--- src/rtl/ram_arbiter_pkg.sv ---
// Shared types and defaults for the two-requester RAM arbiter.
// The read tag records which requester issued a read while it is in flight.
package ram_arbiter_pkg;

  localparam int DATA_W_DEF = 8;
  localparam int ADDR_W_DEF = 8;
  localparam int ID_W       = 1;

  typedef logic [ID_W-1:0] id_t;

  typedef struct packed {
    logic vld;
    id_t  id;
  } tag_t;

endpackage

--- src/rtl/rr_arb2.sv ---
// Two-way round-robin arbiter. The grant is combinational from the requests.
// The 1-bit pointer moves past the winner whenever a handshake occurs.
module rr_arb2 (
  input  logic       clk,
  input  logic       rst_n,
  input  logic [1:0] req,
  input  logic       hs,
  output logic [1:0] gnt
);

  logic ptr;

  // NOTE: every signal written in always_comb gets a default first, so no path leaves it unassigned and no latch is inferred.
  always_comb begin
    gnt = 2'b00;
    if (rst_n) begin
      if (req[ptr])       gnt[ptr]  = 1'b1;
      else if (req[~ptr]) gnt[~ptr] = 1'b1;
    end
  end

  // NOTE: sequential state is updated with non-blocking assignments, so every flop samples pre-edge values.
  always_ff @(posedge clk or negedge rst_n) begin
    if (!rst_n)  ptr <= 1'b0;
    else if (hs) ptr <= gnt[0];  // winner 0 -> ptr 1, winner 1 -> ptr 0
  end

endmodule

--- src/rtl/ram_arbiter.sv ---
// Shares one single-port RAM between two requesters. Commands go to the RAM from registers.
// Read data comes back to the issuing requester, steered by a tag delayed to match the RAM.
module ram_arbiter
  import ram_arbiter_pkg::*;
#(
  parameter int DATA_W = DATA_W_DEF,
  parameter int ADDR_W = ADDR_W_DEF,
  parameter int RD_LAT = 1
) (
  input  logic                clk,
  input  logic                rst_n,
  input  logic [1:0]          req_valid,
  input  logic [1:0]          req_we,
  input  logic [2*ADDR_W-1:0] req_addr,
  input  logic [2*DATA_W-1:0] req_wdata,
  output logic [1:0]          req_ready,
  output logic [1:0]          rsp_valid,
  output logic [DATA_W-1:0]   rsp_rdata,
  output logic                ram_wr_en,
  output logic [ADDR_W-1:0]   ram_addr,
  output logic [DATA_W-1:0]   ram_d_in,
  input  logic [DATA_W-1:0]   ram_d_out
);

  logic [1:0]        gnt;
  logic              hs;
  logic              win;
  logic              win_we;
  logic [ADDR_W-1:0] win_addr;
  logic [DATA_W-1:0] win_wdata;
  tag_t              new_tag;
  tag_t              tag_q [RD_LAT+1];
  tag_t              tag_exit;

  rr_arb2 u_arb (
    .clk   (clk),
    .rst_n (rst_n),
    .req   (req_valid),
    .hs    (hs),
    .gnt   (gnt)
  );

  assign req_ready = gnt;
  assign hs        = |gnt;
  assign win       = gnt[1];
  assign win_we    = win ? req_we[1] : req_we[0];
  assign win_addr  = win ? req_addr[2*ADDR_W-1:ADDR_W]  : req_addr[ADDR_W-1:0];
  assign win_wdata = win ? req_wdata[2*DATA_W-1:DATA_W] : req_wdata[DATA_W-1:0];
  assign new_tag   = '{vld: hs & ~win_we, id: win};
  assign tag_exit  = tag_q[RD_LAT];

  // Address and data only move on a handshake; the write strobe is a one-cycle pulse.
  always_ff @(posedge clk or negedge rst_n) begin
    if (!rst_n) begin
      ram_wr_en <= 1'b0;
      ram_addr  <= '0;
      ram_d_in  <= '0;
    end else begin
      ram_wr_en <= hs & win_we;
      if (hs) begin
        ram_addr <= win_addr;
        ram_d_in <= win_wdata;
      end
    end
  end

  // NOTE: this tag array is reset (unlike a data memory) because a stale valid bit would fire a spurious response.
  always_ff @(posedge clk or negedge rst_n) begin
    if (!rst_n) begin
      for (int i = 0; i <= RD_LAT; i++) tag_q[i] <= '0;
    end else begin
      tag_q[0] <= new_tag;
      for (int i = 1; i <= RD_LAT; i++) tag_q[i] <= tag_q[i-1];
    end
  end

  always_ff @(posedge clk or negedge rst_n) begin
    if (!rst_n) begin
      rsp_valid <= 2'b00;
      rsp_rdata <= '0;
    end else begin
      rsp_valid <= {tag_exit.vld & tag_exit.id, tag_exit.vld & ~tag_exit.id};
      if (tag_exit.vld) rsp_rdata <= ram_d_out;
    end
  end

endmodule

--- config.mk ---
export PLATFORM = ihp-sg13g2
export DESIGN_NAME = ram_arbiter
export DESIGN_NICKNAME = d
export VERILOG_FILES = /design/src/rtl/ram_arbiter_pkg.sv /design/src/rtl/rr_arb2.sv /design/src/rtl/ram_arbiter.sv
export SDC_FILE = /design/constraint.sdc
export NUM_CORES = 1
export LEC_CHECK = 0
export ABC_CLOCK_PERIOD_IN_PS = 900
export CORE_MARGIN = 18
export CORE_UTILIZATION = 38
export CTS_CLUSTER_SIZE = 6
export DETAILED_ROUTE_END_ITERATION = 7
export DONT_BUFFER_PORTS = 1
export PLACE_DENSITY_LB_ADDON = 0.3
export SLEW_MARGIN = 20
export SYNTH_ARGS = -nofsm -noshare
export SYNTH_HDL_FRONTEND = slang
export SYNTH_SLANG_ARGS = --single-unit
export TNS_END_PERCENT = 10
--- constraint.sdc ---
create_clock -name clk -period 0.9 [get_ports clk]
set_input_delay 0.09 -clock clk [delete_from_list [all_inputs] [get_ports clk]]
set_output_delay 0.09 -clock clk [all_outputs]
set_load 0.02 [all_outputs]
Yosys cells after proc, flatten, opt, wreduce, memory -nomap -nowiden

Cells that the tools add are included.

Flip-flop bits (word level): 32
Bits of input ports: 46
Logic and storage cells: 38

Magnitude comparators: 4
Mux-type cells: 14
Bitwise operators: 7
Reduce and logical (&&, ||, !) cells: 3

Operators with widths:

| operator                                           | count |
|---|---|
| 2-to-1 mux 8 bit                                   | 2 |
| 2-to-1 mux 1 bit                                   | 7 |
| 2-to-1 mux 2 bit                                   | 3 |
| AND 1 bit                                          | 4 |
| < comparator 1 x 2 -> 1 bit, second input constant | 2 |
| inverter 1 bit                                     | 3 |
| demux 1 bit (select 1 bit)                         | 2 |
| >= comparator 1 bit, second input constant         | 2 |
| logical AND 1 bit                                  | 2 |
| OR reduction 2 bit                                 | 1 |

Depth between registers and ports, before layout

Gate-level depths: netlist of run 1.

Depth after elaboration: 11
Mapped depth: 5
Mapped depth without buffers: 3

Hierarchy

A second synthesis of run 1 with hierarchy kept.

Cells, all modules: 92
Area total of the unflattened synthesis: 2569.2 µm²

By module, submodules not included:

| module      | times used | cells each | area each (µm²) | sequential area each (µm²) |
|---|---|---|---|---|
| ram_arbiter | 1          | 85         | 2454.9          | 1518.7 |
| rr_arb2     | 1          | 7          | 114.3           | 49.0 |

Worst setup path before layout of run 1

OpenSTA, ideal clock, no wires.

Kind: reg2reg
Start: register u_arb.ptr
End: register ram_addr[0]
Library setup time: 0.123 ns
Data arrival time: 0.671 ns
Required time: 0.777 ns
Setup slack: 0.106 ns
Stages on the path, launching flop included: 6
Buffers on the path: 2
Clock period less this slack: 0.794 ns
Path through: dfrbpq_1 > nand2b_1 > buf_2 > buf_2 > a221oi_1 > nor3_1

Longest elaborated chain between the ends: 9
Elaborated cells between the ends (all ways): 20

RTL lines:

| item                                                                                            | line                                 | source |
|---|---|---|
| start: declaration                                                                              | rr_arb2.sv:11                        | `logic ptr;` |
| start signal: assignment                                                                        | rr_arb2.sv:25                        | `else if (hs) ptr <= gnt[0];` |
| inverter 1 bit                                                                                  | rr_arb2.sv:18                        | `else if (req[~ptr]) gnt[~ptr] = 1'b1;` |
| < comparator 1 x 2 -> 1 bit (implied by the code) / >= comparator 1 bit (equally long branches) | rr_arb2.sv:18                        |  |
| logical AND 1 bit (implied by the code)                                                         | rr_arb2.sv:18                        |  |
| 2-to-1 mux 1 bit (implied by the code)                                                          | rr_arb2.sv:18                        |  |
| demux 1 bit (select 1 bit)                                                                      | rr_arb2.sv:18                        |  |
| 2-to-1 mux 2 bit                                                                                | rr_arb2.sv:18                        |  |
| 2-to-1 mux 2 bit (*)                                                                            | rr_arb2.sv:17                        | `if (req[ptr]) gnt[ptr] = 1'b1;` |
| 2-to-1 mux 2 bit (*)                                                                            | rr_arb2.sv:16                        | `if (rst_n) begin` |
| 2-to-1 mux 8 bit / OR reduction 2 bit (equally long branches)                                   | ram_arbiter.sv:47, ram_arbiter.sv:44 |  |
| end signal: assignment                                                                          | ram_arbiter.sv:61                    | `ram_addr <= win_addr;` |
| end: declaration                                                                                | ram_arbiter.sv:20                    | `output logic [ADDR_W-1:0] ram_addr,` |

Every way passes the cells marked *; elsewhere a longest branch is shown, timed or not. The select of a mux whose other input is x is not followed.
A chain may end at the register's enable or synchronous reset.

==> results of run 1 <==
[cells in the mapped netlist, types with 2 or more instances]
| library cell | count |
|---|---|
| mux2_1 | 8 |
| nor3_1 | 16 |
| o21ai_1 | 3 |
| and2_1 | 2 |
| buf_1 | 9 |
| nor2b_1 | 9 |
| nand2b_1 | 17 |
| buf_2 | 6 |
| a221oi_1 | 16 |
| inv_1 | 3 |
| nor2b_2 | 9 |
| dfrbpq_1 | 32 |
| nand2_1 | 4 |
| nor4_1 | 16 |
| a21oi_1 | 2 |
[worst reg2reg max path, stage delays in order, from the launching register on]
cell and delay [ns]:
dfrbpq_1 0.21, nand2b_1 0.13, buf_2 0.13, a221oi_1 0.17
nor3_1 0.07
[kinds of logic (layout without fill, tap and decap cells)]
family                 Yosys count  in the layout  synth area share, %
AND/OR/NAND/NOR                 76             76                 25.8
flip-flops                      32             32                 54.1
AO/OA/AOI/OAI                   21             21                 9.58
buffers and inverters           19             48                 5.51
multiplexers                     8              8                 5.01
[power groups by stage]
stage	clock, mW	sequential [mW]	combinational, mW
floorplan	0	2.34	0.259
global placement	0	2.38	0.292
detailed placement	0	2.39	0.301
CTS	0.709	2.37	0.349
global route	0.772	2.38	0.399
finish	0.694	2.36	0.362
[path summary, 6_finish.rpt]
| kind | start | end | slack (ns) | cells after the start |
|---|---|---|---|---|
| min | rst_n | u_arb.ptr$_DFFE_PN0P_ | 0.004 | 2 |
| min in group asynchronous | rst_n | tag_exit[0]$_DFF_PN0_ | 0.39 | 1 |
| min reg2reg | tag_q[2]$_DFF_PN0_ | tag_exit[0]$_DFF_PN0_ | 0.20 | 0 |
| max | rst_n | tag_q[3]$_DFF_PN0_ | 0.04 | 3 |
| max in group asynchronous | rst_n | ram_addr[5]$_DFFE_PN0P_ | 0.16 | 2 |
| max reg2reg | u_arb.ptr$_DFFE_PN0P_ | ram_addr[5]$_DFFE_PN0P_ | 0.06 | 4 |
[cell type report]
type | instances | share of cell area, %
Multi-Input combinational cell | 105 | 36.0
Timing Repair Buffer | 36 | 11.6
Inverter | 3 | 0.499
Clock buffer | 9 | 3.99
Sequential cell | 32 | 47.9
[sequential cells by signal, summed over array words and instances (netlist names)]
register   cells
u_arb.ptr      1
ram_wr_en      1
rsp_rdata      8
tag_exit       2
tag_q          2
ram_addr       8
ram_d_in       8
rsp_valid      2
[routing by layer]
layer | wire, µm | vias to the layer above | part of all wire (%)
Metal5 | 5 | - | 0.074
Metal4 | 144 | 2 | 2.1
Metal3 | 3280 | 41 | 48
Metal2 | 3360 | 646 | 49
Metal1 | - | 661 | -
[stage by stage]
stage          hold WS, ns  setup slack, ns  utilization (%)
6_report           0.00441           0.0430             45.3
5_1_grt             0.0148          -0.0293             45.3
4_1_cts            0.00126           0.0273             44.2
3_5_place_dp         0.187           0.0770             40.3
3_3_place_gp         0.184            0.105             40.3
2_1_floorplan        0.184            0.106                -
[timing repair]
| item | 4_1_cts | 5_1_grt |
|---|---|---|
| endpoints found under the hold margin | 19 | 3 |
| setup endpoints to repair | 1 | 6 |
| pin swaps | 0 | 3 |
| gates resized for setup | 1 | 1 |
| hold buffers | 9 | 3 |
==> results.cfg, run 1 <==
[status]
status = complete, no violations

[floorplanning]
fp.dieArea_um2 = 15200
ioPinCount = 75
well_tap_count = 0
num_rows = 22
initial_utilization_pct = 40.1
die_w_um = 123
die_y_um = 123
core_area_um2 = 7220

[logic_synthesis]
synth_top_cell_area_share_pct = 54.1
synthesis.instances = 156
synth_flop_cell = dfrbpq_1
synth_cell_types = 19
netlist_area_um2 = 2900
synth.net_count = 202
avgSynthCellArea_um2 = 18.6
yosys-top-cells-area = dfrbpq_1 (54%), a221oi_1 (8.0%), nor4_1 (6.0%)
yosys_warnings = 1
seq_area_frac_synth_pct = 54.1
ys_ff_latch = 32
synth_top_cell_by_area = dfrbpq_1

[finish]
ff_latch_area_um2 = 1570
final_cell_area_um2 = 3270
mostFrequentLayoutCells = dfrbpq_1 (32), buf_1 (18), nand2b_1 (17)
drive_above_1_share_pct = 14.1
diodes = 0
final_common_cell = dfrbpq_1
area_delta_synth_final_pct = 13.0
nFillCells = 433
fin_nets = 233
multi_input_area_um2 = 1180
stdcell_count = 185

[sta]
finalHoldViolCount = 0
clock_skew_ns = 0.00728
timing.fmax_ghz = 1.17
final-setup-viol-count = 0
slew_viol_final = 0
final.setup.tns_ns = 0
max-slew-margin-rel_pct = 89.0
period_share_pct = 95.2
rsz0062_at_grt = true
fin_crit_ns = 0.857
drv_fanout = 0
worst_slew_pin_slew_ns = 0.277

[global_route]
busiest_layer = Metal2
grt.metal2_usage_pct = 15.2
use_metal3_pct = 9.91
grt_antenna_before_repair = 0
grt_util_metal4_pct = 0
grt_pass1_vias = 1375
grt_pass1_wl_mm = 9.88
track_usage_pct = 6.12
grt_remaining_overflow = 0
grt_max_degree = 25

[critical_path]
cp_cell_sequence = dlygate4sd3_1 > buf_1 > and4_1
worst_path_max_delay_cell = dlygate4sd3_1
cp-end-kind = flip-flop
crit_fanout = 24
crit_family = buffers and inverters
cp_slowest_stage_delay_ns = 0.44
critPathArrivalTime_ns = 0.96
critPathRequiredTime_ns = 1.00
critPathLaunchType = primary input
critPathBufInv = 2
path_class = in -> reg

[job]
cap_violations = 0

[routing]
wl_per_cell_um = 36.7
viasPerCell = 7.30
drt_iter0_markers = 88
vias = 1350
wl_mm = 6.80
drt_drc_violations_left = 0
ant_nets = 0
first_pass_iters = 4

[power]
clock_power_share_pct = 20.3
internal-power_mw = 2.71
seq_power_share_pct = 69.1
p_sw_share_pct = 20.7
power_frac_comb_pct = 10.6
power_mw = 3.42
powerDensity_nw_per_um2 = 1040
net-switching-power_uw = 709
leakage_nw = 265
ir_worst_vdd_uv = 4060

[placed_design]
dp_hpwl_mm = 4.89
dp_cells = 160
postPlaceCellArea_um2 = 2910
place.gp.congestion = 0.543
portBuffers = 0

[clocking]
cts-root-buf = buf_4
cts_setup_buffers = 0
clock_latency_ns = 0.23
clkSlewWorstSetupHoldPaths_ns = 0.04
cts_sinks = 32
numCtsBuffers = 9
clk_path_buf_depth = 2
cts_tree = built
htreeDepth = 3

[min_path]
hold_class = in -> reg
(Power assumes the default switching activity.)
==> inputs of run 2 (changes only) <==
--- a/config.mk
+++ b/config.mk
@@ -6,8 +6,9 @@
 export NUM_CORES = 1
 export LEC_CHECK = 0
 export ABC_CLOCK_PERIOD_IN_PS = 900
+export CAP_MARGIN = 20
 export CORE_MARGIN = 18
-export CORE_UTILIZATION = 38
+export CORE_UTILIZATION = 61
 export CTS_CLUSTER_SIZE = 6
 export DETAILED_ROUTE_END_ITERATION = 7
 export DONT_BUFFER_PORTS = 1
==> run 2 against run 1 <==
Effect of this change: the run now ends with hold timing unresolved; routed wire length is 9.9% lower; sequential cell count unchanged; sequential share of layout area increased by 0.84 points; first-iteration DRC count is 40% higher; clock skew is 0.0048 ns higher; critical path type is now reg -> out.
==> results.cfg, run 2 (synthesis gave the netlist of run 1 again) <==
[routing]
drt_iter0_markers = 123
vias = 1325
wl_metal3_mm = 2.65
drt_drc_violations_left = 0
ant_nets = 0
wl_per_cell_um = 33.5
wl_mm = 6.13
viasPerCell = 7.24
wl_metal2_mm = 3.15
metal4WireLength_um = 312
first_pass_iters = 4

[clocking]
htreeDepth = 3
clkSlewWorstSetupHoldPaths_ns = 0.06
cts-root-buf = buf_2
clk_path_buf_depth = 2
clock_latency_ns = 0.24
cts_tree = built
cts_sinks = 32
numCtsBuffers = 9

[floorplanning]
core_area_um2 = 4410
initial_utilization_pct = 65.7
num_rows = 17
die_w_um = 105
well_tap_count = 0
fp.dieArea_um2 = 11000
die_y_um = 105
ioPinCount = 75

[finish]
diodes = 0
final_cell_area_um2 = 3220
final_common_cell = dfrbpq_1
drive_above_1_share_pct = 13.1
reg.largest.list = ram_addr: 8 flops, ram_d_in: 8 flops, rsp_rdata: 8 flops
fin_nets = 231
stdcell_count = 183
mostFrequentLayoutCells = dfrbpq_1 (31), buf_1 (19), nand2b_1 (17)
area_delta_synth_final_pct = 11.1

[sta]
max-slew-margin-rel_pct = 91.0
clock_skew_ns = 0.0121
timing.fmax_ghz = 1.17
fin_crit_ns = 0.853
period_share_pct = 94.7
finalHoldViolCount = 35
final.setup.tns_ns = 0
rsz0062_at_grt = true
hold_slack_ns = -0.0579
worst_slew_pin_slew_ns = 0.226
final-setup-viol-count = 0
slew_viol_final = 0
drv_fanout = 0

[global_route]
track_usage_pct = 7.94
grt_remaining_overflow = 0
grt_pass1_wl_mm = 9.18
grt_pass1_vias = 1314
grt_max_degree = 55
grt_antenna_before_repair = 0

[critical_path]
cp_slowest_stage_delay_ns = 0.21
critPathRequiredTime_ns = 0.81
path_class = reg -> out
critPathArrivalTime_ns = 0.76
ff2ff_setup_slack_ns = 0.06
worst_path_max_delay_cell = dfrbpq_2
critPathLaunchType = flip-flop
cp-end-kind = output port
cp_cell_sequence = nor2b_2 > buf_2 > nor2_2 > buf_8
crit_fanout = 5

[min_path]
hold_class = in -> async

[power]
ir_worst_vdd_uv = 5100
powerDensity_nw_per_um2 = 994
leakage_nw = 96.4

[status]
violations = hold timing
status = complete, but fails checks

[job]
cap_violations = 0

[placed_design]
dp_cells = 161
place.gp.congestion = 0.519
portBuffers = 0
dp_hpwl_mm = 4.64
postPlaceCellArea_um2 = 2910
-- run 2: cell types whose count changed in the layout (fill, tap and decap cells not counted), sizes merged --
cell,previous run,this run
buf,33,31
-- run 2: through the flow --
step	hold slack [ns]	power, mW	utilization (%)	worst slack [ns]
after floorplan	0.184	2.60	-	0.106
after CTS	-0.0461	3.21	72.0	0.00507
after global routing	-0.0796	3.34	73.0	-0.0170
final	-0.0579	3.20	73.0	0.0474
after global placement	0.185	2.66	65.9	0.102
after detailed placement	0.192	2.69	65.9	0.0546
-- run 2: path summary, 6_finish.rpt --
path                                  startpoint                  endpoint  cells past startpoint
setup / recovery           u_arb.ptr$_DFFE_PN0P_              req_ready[1]                      4
hold / removal                             rst_n   ram_d_in[2]$_DFFE_PN0P_                      0
setup reg to reg           u_arb.ptr$_DFFE_PN0P_   ram_d_in[4]$_DFFE_PN0P_                      4
hold reg to reg               tag_q[3]$_DFF_PN0_     tag_exit[1]$_DFF_PN0_                      0
max in group asynchronous                  rst_n  rsp_rdata[4]$_DFFE_PN0P_                      0
min in group clk                           rst_n        tag_q[3]$_DFF_PN0_                      1
-- run 2: layer usage --
layer / share of wire (%) / vias up / global-route usage, %
Metal1: - / 654 / -
Metal2: 51 / 610 / 20.9
Metal3: 43 / 59 / 11.8
Metal4: 5.1 / 2 / 0.266
Metal5: 0.13 / - / 0
-- run 2: cell type report --
type	count	area (µm²)
sequential	32	1570
clock buffer	9	81.6
timing repair buffer	34	376
multi-input combinational	105	1180
fill	190	1190
inverter	3	16.3
-- run 2: worst max-delay path: cells and delay by family (launching register included) --
family                 cells  cell delay (ns)
and+or+nand+nor            2             0.14
buffers and inverters      2             0.19
DFF                        1             0.21
-- run 2: what timing repair did --
item / CTS / global route
hold endpoints to repair: 43 / 34
hold buffers: 11 / 1
endpoints found under the setup margin: 1 / 8
setup buffers: 0 / 1
resized for setup: 3 / 4
pin swaps: 0 / 0
-- run 2: power breakdown --
group	internal [mW]	total (mW)	switching (mW)
clock network	0.195	0.496	0.301
registers	2.15	2.36	0.210
logic	0.194	0.346	0.152
total	2.54	3.20	0.662
==> inputs of run 3 (changes only) <==
--- a/config.mk
+++ b/config.mk
@@ -12,7 +12,7 @@
 export CTS_CLUSTER_SIZE = 6
 export DETAILED_ROUTE_END_ITERATION = 7
 export DONT_BUFFER_PORTS = 1
-export PLACE_DENSITY_LB_ADDON = 0.3
+export PLACE_DENSITY = 0.83
 export SLEW_MARGIN = 20
 export SYNTH_ARGS = -nofsm -noshare
 export SYNTH_HDL_FRONTEND = slang
==> run 3 against run 2 <==
Effect of this change: the flow finishes with violations (fanout limit); count of clock-buffer cells in the layout unchanged; hold slack improved by 0.082 ns; final cell count decreased by 0.55%; sequential cell count unchanged.
==> results.cfg, run 3 (synthesis gave the netlist of run 1 again) <==
[finish]
reg.largest.list = ram_addr: 8 flops, ram_d_in: 8 flops, rsp_rdata: 8 flops
final_common_cell = dfrbpq_1
stdcell_count = 182
drive_above_1_share_pct = 14.8
mostFrequentLayoutCells = dfrbpq_1 (31), nand2b_1 (17), a221oi_1 (16), nor4_1 (16), nor3_1 (16)
fin_nets = 230
area_delta_synth_final_pct = 12.1
nFillCells = 191
diodes = 0
ff_latch_area_um2 = 1570
multi_input_area_um2 = 1180

[floorplanning]
well_tap_count = 0
num_rows = 17
die_y_um = 105
ioPinCount = 75
die_w_um = 105
initial_utilization_pct = 65.7
fp.dieArea_um2 = 11000
core_area_um2 = 4410

[global_route]
grt_remaining_overflow = 0
grt_pass1_vias = 1278
track_usage_pct = 7.95
grt_max_degree = 55
grt_antenna_before_repair = 0
grt_pass1_wl_mm = 9.06

[status]
violations = fanout limit
status = complete, but fails checks

[routing]
wl_metal2_mm = 3.17
metal4WireLength_um = 294
wl_metal3_mm = 2.73
wl_per_cell_um = 34.0
drt_iter0_markers = 134
vias = 1314
ant_nets = 0
first_pass_iters = 4
drt_drc_violations_left = 0
viasPerCell = 7.22
wl_mm = 6.19

[sta]
slew_viol_final = 0
hold_slack_ns = 0.0239
final-setup-viol-count = 0
timing.fmax_ghz = 1.22
rsz0062_at_grt = false
final.setup.tns_ns = 0
max-slew-margin-rel_pct = 90.9
finalHoldViolCount = 0
drv_fanout = 1
period_share_pct = 91.4
fin_crit_ns = 0.822
clock_skew_ns = 0.00367
worst_slew_pin_slew_ns = 0.227

[clocking]
clk_path_buf_depth = 2
cts_tree = built
cts_sinks = 32
numCtsBuffers = 9
clkSlewWorstSetupHoldPaths_ns = 0.05
clock_latency_ns = 0.23
cts-root-buf = buf_2
htreeDepth = 3

[critical_path]
path_class = reg -> reg
cp_cell_sequence = nand2b_1 > buf_2 > a221oi_1 > nor3_1
critPathLaunchType = flip-flop
cp_slowest_stage_delay_ns = 0.21
worst_path_max_delay_cell = dfrbpq_2
setup.worst_path.end = ram_addr[7]$_DFFE_PN0P_
startpoint = u_arb.ptr$_DFFE_PN0P_
r2r-end = ram_addr[7]$_DFFE_PN0P_
timing.rr.start = u_arb.ptr$_DFFE_PN0P_
critPathArrivalTime_ns = 0.93
r2r_cells = 4
crit_fanout = 8
critPathRequiredTime_ns = 1.01
ff2ff_setup_slack_ns = 0.08
cp-end-kind = flip-flop

[placed_design]
portBuffers = 0
dp_cells = 159
dp_hpwl_mm = 4.58
place.gp.congestion = 0.563

[power]
ir_worst_vdd_uv = 3940
leakage_nw = 94.6
powerDensity_nw_per_um2 = 988

[min_path]
hold_class = in -> reg

[job]
cap_violations = 0
## run 3: cell types whose count changed in the layout (fill, tap and decap cells not counted)
cell / before / now
buf_1: 19 / 14
buf_2: 11 / 14
buf_16: 0 / 1
buf_8: 1 / 0
dlygate4sd3_1: 12 / 13
## run 3: worst min-delay path by stage
stage               depth (start not counted)               start  slack, ns                       to
global route                                2       req_wdata[13]       0.01  ram_d_in[5]$_DFFE_PN0P_
finish                                      2         req_addr[8]       0.02  ram_addr[0]$_DFFE_PN0P_
global placement                            0  tag_q[3]$_DFF_PN0_       0.18    tag_exit[1]$_DFF_PN0_
floorplan                                   0  tag_q[2]$_DFF_PN0_       0.18    tag_exit[0]$_DFF_PN0_
CTS                                         0               rst_n      -0.05  ram_addr[7]$_DFFE_PN0P_
detailed placement                          0  tag_q[3]$_DFF_PN0_       0.19    tag_exit[1]$_DFF_PN0_
## run 3: repair_timing
item	CTS	global route
gates resized for setup	1	5
setup endpoints to repair	1	18
endpoints found under the hold margin	43	34
setup buffers	0	0
hold buffers	11	3
## run 3: routing by layer
metal / vias to the layer above / track usage (%) / part of all wire, %
Metal1: 655 / - / -
Metal2: 610 / 20.3 / 51
Metal3: 49 / 12.2 / 44
Metal4: 0 / 0.311 / 4.7
Metal5: - / 0 / 0
## run 3: cell type report
type                       instances  share of cell area [%]
sequential                        32                    48.3
multi-input combinational        105                    36.2
timing repair buffer              33                    12.5
clock buffer                       9                    2.51
inverter                           3                   0.503
## run 3: power breakdown
| part | internal [mW] | switching (mW) | total, mW |
|---|---|---|---|
| sequential | 2.15 | 0.212 | 2.36 |
| combinational | 0.199 | 0.169 | 0.369 |
| clock | 0.195 | 0.285 | 0.480 |
## run 3: worst max-delay path: cells and delay by family, from the launching register on
| kind | cells | cell delay [ns] |
|---|---|---|
| DFF | 1 | 0.21 |
| and+or+nand+nor | 2 | 0.20 |
| AOI/OAI and AO/OA | 1 | 0.16 |
| buffers and inverters | 1 | 0.13 |
## run 3: through the flow
step,setup slack [ns],instance area [µm²],power [mW],util (%)
detailed placement,0.0401,2900,2.68,65.7
floorplan,0.106,2900,2.60,-
finish,0.0776,3250,3.21,73.7
global placement,0.0756,2900,2.66,65.7
global route,0.00697,3250,3.34,73.7
CTS,0.00197,3160,3.19,71.7
